**config.mk**
```make
export PLATFORM = asap7
export DESIGN_NAME = inst_cache_ctrl
export DESIGN_NICKNAME = d
export VERILOG_FILES = /design/src/rtl/inst_cache_ctrl.sv
export SDC_FILE = /design/constraint.sdc
export NUM_CORES = 1
export LEC_CHECK = 0
export BUFFER_PORTS_ARGS = -buffer_cell BUFx2_ASAP7_75t_R
export CORE_ASPECT_RATIO = 1.1
export CORE_UTILIZATION = 50
export CORNER = TC
export CTS_CLUSTER_DIAMETER = 8
export DETAILED_ROUTE_END_ITERATION = 12
export HOLD_SLACK_MARGIN = 8.0
export PLACE_DENSITY = 0.73
export SLEW_MARGIN = 20
export SYNTH_ARGS = -nofsm -noshare
export SYNTH_HDL_FRONTEND = slang
export SYNTH_SLANG_ARGS = --single-unit
```
**constraint.sdc**
```tcl
# times in ps, capacitances in fF
create_clock -name clock -period 1070 [get_ports clock]
set_input_delay 53.5 -clock clock [delete_from_list [all_inputs] [get_ports clock]]
set_output_delay 53.5 -clock clock [all_outputs]
set_load 1 [all_outputs]
```
**src/rtl/inst_cache_ctrl.sv**
```systemverilog
`default_nettype none
// ============================================================================
// Module      : inst_cache_ctrl
// Description : Direct-mapped, read-only instruction cache controller. Tag and
//               valid arrays live here; line data lives in an external SRAM
//               with asynchronous read. Misses fetch a whole block from DRAM
//               and write it to the SRAM in a single FILL cycle.
// Revision    : 1.0 - initial release
// ============================================================================
module inst_cache_ctrl #(
    parameter int ADDR_W      = 32,
    parameter int INDEX_W     = 4,
    parameter int WORD_W      = 32,
    parameter int BLOCK_WORDS = 4
) (
    input  logic                          clock,
    input  logic                          reset_n,
    input  logic                          cpu_req,
    input  logic [ADDR_W-1:0]             cpu_addr,
    output logic                          cpu_ready,
    output logic [WORD_W-1:0]             cpu_inst,
    input  logic                          flush,
    output logic                          sram_we,
    output logic [INDEX_W-1:0]            sram_index,
    output logic [WORD_W*BLOCK_WORDS-1:0] sram_wdata,
    input  logic [WORD_W*BLOCK_WORDS-1:0] sram_rdata,
    output logic                          mem_req,
    output logic [ADDR_W-1:0]             mem_addr,
    input  logic                          mem_ready,
    input  logic [WORD_W*BLOCK_WORDS-1:0] mem_rdata,
    output logic [15:0]                   miss_count
);

    localparam int c_OFF_W  = $clog2(BLOCK_WORDS);
    localparam int c_LSB_W  = 2 + c_OFF_W;
    localparam int c_TAG_W  = ADDR_W - c_LSB_W - INDEX_W;
    localparam int c_LINES  = 1 << INDEX_W;
    localparam int c_LINE_W = WORD_W * BLOCK_WORDS;

    localparam logic [1:0] c_IDLE = 2'd0;
    localparam logic [1:0] c_MISS = 2'd1;
    localparam logic [1:0] c_FILL = 2'd2;

    logic [1:0]          r_state;
    logic                r_mem_req;
    logic [ADDR_W-1:0]   r_mem_addr;
    logic                r_sram_we;
    logic [INDEX_W-1:0]  r_fill_index;
    logic [c_TAG_W-1:0]  r_fill_tag;
    logic [c_LINE_W-1:0] r_block;
    logic [15:0]         r_miss_count;

    logic [c_LINES-1:0]  r_valid;
    logic [c_TAG_W-1:0]  r_tag [c_LINES];

    logic [c_OFF_W-1:0]  w_word;
    logic [INDEX_W-1:0]  w_index;
    logic [c_TAG_W-1:0]  w_tag;
    logic [1:0]          w_unused_byte_ofs;
    logic                w_hit;
    logic [WORD_W-1:0]   w_words [BLOCK_WORDS];

    // Fetch address fields; the byte offset never matters for word fetches
    assign w_word            = cpu_addr[2 +: c_OFF_W];
    assign w_index           = cpu_addr[c_LSB_W +: INDEX_W];
    assign w_tag             = cpu_addr[ADDR_W-1 -: c_TAG_W];
    assign w_unused_byte_ofs = cpu_addr[1:0];

    // Unpack the SRAM line into words for the word-offset mux
    for (genvar g = 0; g < BLOCK_WORDS; g++) begin : g_words
        assign w_words[g] = sram_rdata[g*WORD_W +: WORD_W];
    end

    // A hit is only recognised in IDLE so MISS/FILL never return data
    assign w_hit = (r_state == c_IDLE) && cpu_req && r_valid[w_index] &&
                   (r_tag[w_index] == w_tag);

    assign cpu_ready  = w_hit;
    assign cpu_inst   = w_hit ? w_words[w_word] : '0;
    assign sram_index = (r_state == c_IDLE) ? w_index : r_fill_index;
    assign sram_we    = r_sram_we;
    assign sram_wdata = r_block;
    assign mem_req    = r_mem_req;
    assign mem_addr   = r_mem_addr;
    assign miss_count = r_miss_count;

    // Miss/refill sequencer with registered DRAM request and SRAM write strobe
    always_ff @(posedge clock or negedge reset_n) begin
        if (!reset_n) begin
            r_state      <= c_IDLE;
            r_mem_req    <= 1'b0;
            r_mem_addr   <= '0;
            r_sram_we    <= 1'b0;
            r_fill_index <= '0;
            r_fill_tag   <= '0;
            r_block      <= '0;
            r_miss_count <= '0;
        end else begin
            case (r_state)
                c_IDLE: begin
                    r_sram_we <= 1'b0;
                    if (cpu_req && !w_hit) begin
                        r_state      <= c_MISS;
                        r_mem_req    <= 1'b1;
                        r_mem_addr   <= {w_tag, w_index, {c_LSB_W{1'b0}}};
                        r_fill_index <= w_index;
                        r_fill_tag   <= w_tag;
                        r_miss_count <= r_miss_count + 16'd1;
                    end
                end
                c_MISS: begin
                    // The miss runs to completion even if cpu_req drops
                    if (mem_ready) begin
                        r_state   <= c_FILL;
                        r_mem_req <= 1'b0;
                        r_block   <= mem_rdata;
                        r_sram_we <= 1'b1;
                    end
                end
                c_FILL: begin
                    r_state   <= c_IDLE;
                    r_sram_we <= 1'b0;
                end
                default: begin
                    r_state   <= c_IDLE;
                    r_mem_req <= 1'b0;
                    r_sram_we <= 1'b0;
                end
            endcase
        end
    end

    // Tag/valid arrays: FILL installs the line, flush wins over the install
    always_ff @(posedge clock or negedge reset_n) begin
        if (!reset_n) begin
            r_valid <= '0;
            for (int i = 0; i < c_LINES; i++) begin
                r_tag[i] <= '0;
            end
        end else begin
            if (r_state == c_FILL) begin
                r_tag[r_fill_index]   <= r_fill_tag;
                r_valid[r_fill_index] <= 1'b1;
            end
            if (flush) begin
                r_valid <= '0;
            end
        end
    end

endmodule
`default_nettype wire
```
==> out/results.txt <==
The flow ran to the end, and the final reports show no timing, DRC or antenna violations. The tools report the post-route standard cell area excluding fillers as 545.9 sq um. Post-synthesis adder-cell area fraction: 0%.

In this run the cell area measured after placement is 497.0 sq um. After synthesis, the largest family of logic cells by area is compound AO/OA/AOI/OAI gates. Counting instances in the post-synthesis netlist gives the leading cell types as 576 x DFFASRHQNx1_ASAP7_75t_R, 451 x NAND2x1_ASAP7_75t_R, 431 x OA21x2_ASAP7_75t_R, 397 x INVx1_ASAP7_75t_R, 378 x AO21x1_ASAP7_75t_R.

The signal on the critical path passes through BUFx8 -> BUFx10 -> BUFx24 -> OA211x2 -> OA33x2 -> NAND2x1 -> OA222x2 -> AND4x1 -> AND4x1 -> AND4x2 -> BUFx3 -> OA211x2 -> BUFx2. The clock skew was 10.61 ps; the post-detailed-route DRC marker count was 0. In the final layout, the share of cells above drive strength 1 is 40.15%. The total number of vias is 35.42k, and the average instance area after synthesis is 0.1400 sq um. The final-layout setup total negative slack is 0 ps. Capturing element type of the critical path: a primary output. The final number of max-transition violations was 0; the number of top-level pins was 508. The max-cap violation count was 0; the worst setup slack after layout was 322.5 ps. The mean number of vias per cell came out at 7.400. On the critical path, the stage with the largest delay is an instance of BUFx3_ASAP7_75t_R. For this run, the slowest stage of the critical path takes 65 ps. Setup repair after global routing left no endpoint under its margin. Entering global routing, the biggest net connects 141 pins. The top cell type by area accounts for 49.40% of the synthesized area.

After floorplanning, the core was sized to cover 878.6 sq um. The count of nets left with antenna violations once routing finished came out at 0. The mean routed wirelength per cell works out to 2.560 microns. The number of buffers and inverters on the critical path is 5. The width of the chip is 30.35 microns. The height of the chip came out at 33.18 microns. The run gives 5 as the detailed-routing iteration count for the pre-antenna-repair pass. The all-layer global routing usage was 14.10%. The worst setup path is of the input pin to primary output kind. Clock-pin slew was measured on the worst setup and hold paths at 17 ps. The first global-routing pass estimated 18010 microns of wire.

The tools report the buffers inserted during post-CTS setup optimization as 0. TritonCTS built the clock tree. IR analysis of the VDD net gives a maximum drop of 2093 uV.

The area share of xor/xnor cells in the synthesized design was 1.016%; the transition time of the tightest slew-check pin was 265.9 ps. For this design, the sink count on the clock tree is 576. The worst path needs 747.5 ps of the cycle, external delays included. Reg2reg setup slack: 513 ps. The kind of start point of the critical path is an input pin. Yosys attributes the largest share of cell area to DFFASRHQNx1_ASAP7_75t_R 49%, OA21x2_ASAP7_75t_R 10%, NAND2x1_ASAP7_75t_R 8.9%.

For this configuration, the core starts out at a cell density of 50.31%. The CTS buffer count is 39, and the clock latency at the later pin of the worst-skew pair is 97 ps. Summing the areas of all compound-gate instances in the mapped netlist gives 25.00% of the synthesized area. The die covers 0.001007 sq mm. 0 antenna diodes ended up in the layout. In this run the number of H-tree levels came out at 2. Prevailing post-synth register cell: DFFASRHQNx1_ASAP7_75t_R. In this run, synthesis produced a sequential element count of 576. Power spread over the standard cell area amounts to 5369 mW/mm^2. No sink is reached through more buffers than the 3 on the longest clock path. Along the worst path, the maximum fanout reaches 69.

The synthesized netlist occupies a cell area of 442.0 sq um. The final clock period utilization by the worst path works out to 69.86%. The global placer's final weighted congestion is 0.5954, and the share of synthesized registers carrying an async set or reset is 100.0%.

Row generation in the floorplan step produced 115 rows. Port buffering added 501 buffers. After Yosys synthesis, and, or, nand and nor cells account for 16.09% of the synthesized area.

After technology mapping, the gate count stands at 3158. Based on the critical path, the design can be clocked at up to 1338 MHz. Cell type group with the largest total delay on the critical path: buffers and inverters.

The leakage power is 372.2 nW. The run gives 1 as the number of warnings printed during yosys synthesis. For the critical path arrival, the log shows 694 ps. The logs give 0 for the total overflow reported by the global router and 1017 ps for the worst path required time. Most frequently used cell type in the post-synthesis netlist: DFFASRHQNx1_ASAP7_75t_R.

The tools report the part of the Yosys area used for sequential elements as 49.40%. Relative to the synthesized area, the layout overhead comes to 23.50%. Measured against its own limit, the worst slew margin works out to 16.90%. Via count of the first global-routing pass: 31.34k. In this run the worst hold path is classified as input pin to flop. Prior to clock tree synthesis, the placed netlist has a worst setup slack of 345.6 ps.

The number of nets in the layout is 4765. For the overall routed net length, the log shows 12250 microns. The biggest area contributor in the post-synthesis netlist is DFFASRHQNx1_ASAP7_75t_R. The HPWL after detailed placement is 7320 microns. The number of DRC markers after the initial detailed-route iteration is 1013, and the count of cell types in the netlist is 36. Clock tree synthesis selected as its root buffer the cell BUFx8_ASAP7_75t_R. The tools report the count of endpoints failing hold in the final timing report as 0. Setup violations remaining at the end of the flow were counted as 0.
-- final timing paths --
kind / from / endpoint / cells after the start
worst max-delay path: cpu_addr[4] / cpu_inst[1] / 13
worst min-delay path: mem_rdata[98] / sram_wdata[98] / 4
worst max register to register: r_state[1] / r_tag[42] / 7
worst min register to register: r_valid[0] / r_valid[0] / 1
max in group asynchronous: reset_n / r_tag[361] / 6
min in group asynchronous: reset_n / r_state[1] / 4
-- per-layer routing --
metal | up-vias | wire length (microns) | track usage [%]
M1 | 12400 | - | -
M7 | - | 0 | 0
M2 | 19500 | 3664 | 30.58
M3 | 3130 | 6238 | 30.08
M6 | 2 | 1 | 0
M4 | 370 | 1962 | 5.633
M5 | 10 | 385 | 2.680
-- worst min-delay path, stage by stage --
cell,delay (ps)
BUFx2_ASAP7_75t_R,16
BUFx2_ASAP7_75t_R,17
BUFx2_ASAP7_75t_R,17
AO21x1_ASAP7_75t_R,20
-- state kept, by name, summed over array words and instances, names as in the netlist --
signal / flops
mem_req: 1
r_tag: 384
r_valid: 16
sram_we: 1
miss_count: 16
r_state: 2
r_fill_index: 3
r_fill_tag: 24
sram_wdata: 128
mem_addr: 1
-- cell families (layout without fill, tap and decap cells) --
family,after synthesis,after routing
AO/OA/AOI/OAI,1087,1087
other,2,580
flip-flops,576,576
XOR/XNOR,28,28
buffers and inverters,658,1420
AND/OR/NAND/NOR,807,807
-- per-stage QoR --
stage / hold slack, ps / util [%] / instances / total power (W)
2_1_floorplan: 32.34 / - / 3736 / 0.002048
3_3_place_gp: 58.09 / 56.56 / 4310 / 0.002270
3_5_place_dp: 58.83 / 56.56 / 4310 / 0.002282
4_1_cts: 8.012 / 61.88 / 4778 / 0.002898
5_1_grt: 8.840 / 62.13 / 4786 / 0.003014
6_report: 13.40 / 62.13 / 4786 / 0.002931
-- what timing repair did --
action / in CTS / in global routing
hold endpoints to repair: 233 / 2
hold buffers: 401 / 2
endpoints found under the setup margin: 0 / 0
-- final cells by class --
| class | count | area, sq um |
|---|---|---|
| flip-flops and latches | 576 | 218.4 |
| clock buffers | 45 | 13.12 |
| inverters | 398 | 17.44 |
| multi-input cells | 1922 | 186.1 |
| repair buffers | 955 | 72.83 |
| fillers | 4317 | 332.7 |
| tie cells | 580 | 25.37 |
| clock inverters | 22 | 4.243 |
| well taps | 288 | 8.398 |
-- power breakdown --
| group | leakage [nW] | total, W | internal (W) | switching (W) |
|---|---|---|---|---|
| clock | 24.2 | 0.000536 | 0.000275 | 0.000261 |
| combinational | 254 | 0.00121 | 0.000671 | 0.000544 |
| sequential | 93.8 | 0.00118 | 0.000985 | 0.000195 |
-- layout by cell type (no fill, tap or decap), types with 91 or more instances in the layout --
cell                     instances
OA21x2_ASAP7_75t_R             431
TIEHIx1_ASAP7_75t_R            576
BUFx2_ASAP7_75t_R              901
OA211x2_ASAP7_75t_R            209
INVx1_ASAP7_75t_R              396
AO21x1_ASAP7_75t_R             378
NAND2x1_ASAP7_75t_R            451
NOR2x1_ASAP7_75t_R             140
DFFASRHQNx1_ASAP7_75t_R        576
AND2x2_ASAP7_75t_R              91
Note: power is estimated with default switching activity, not from simulation.
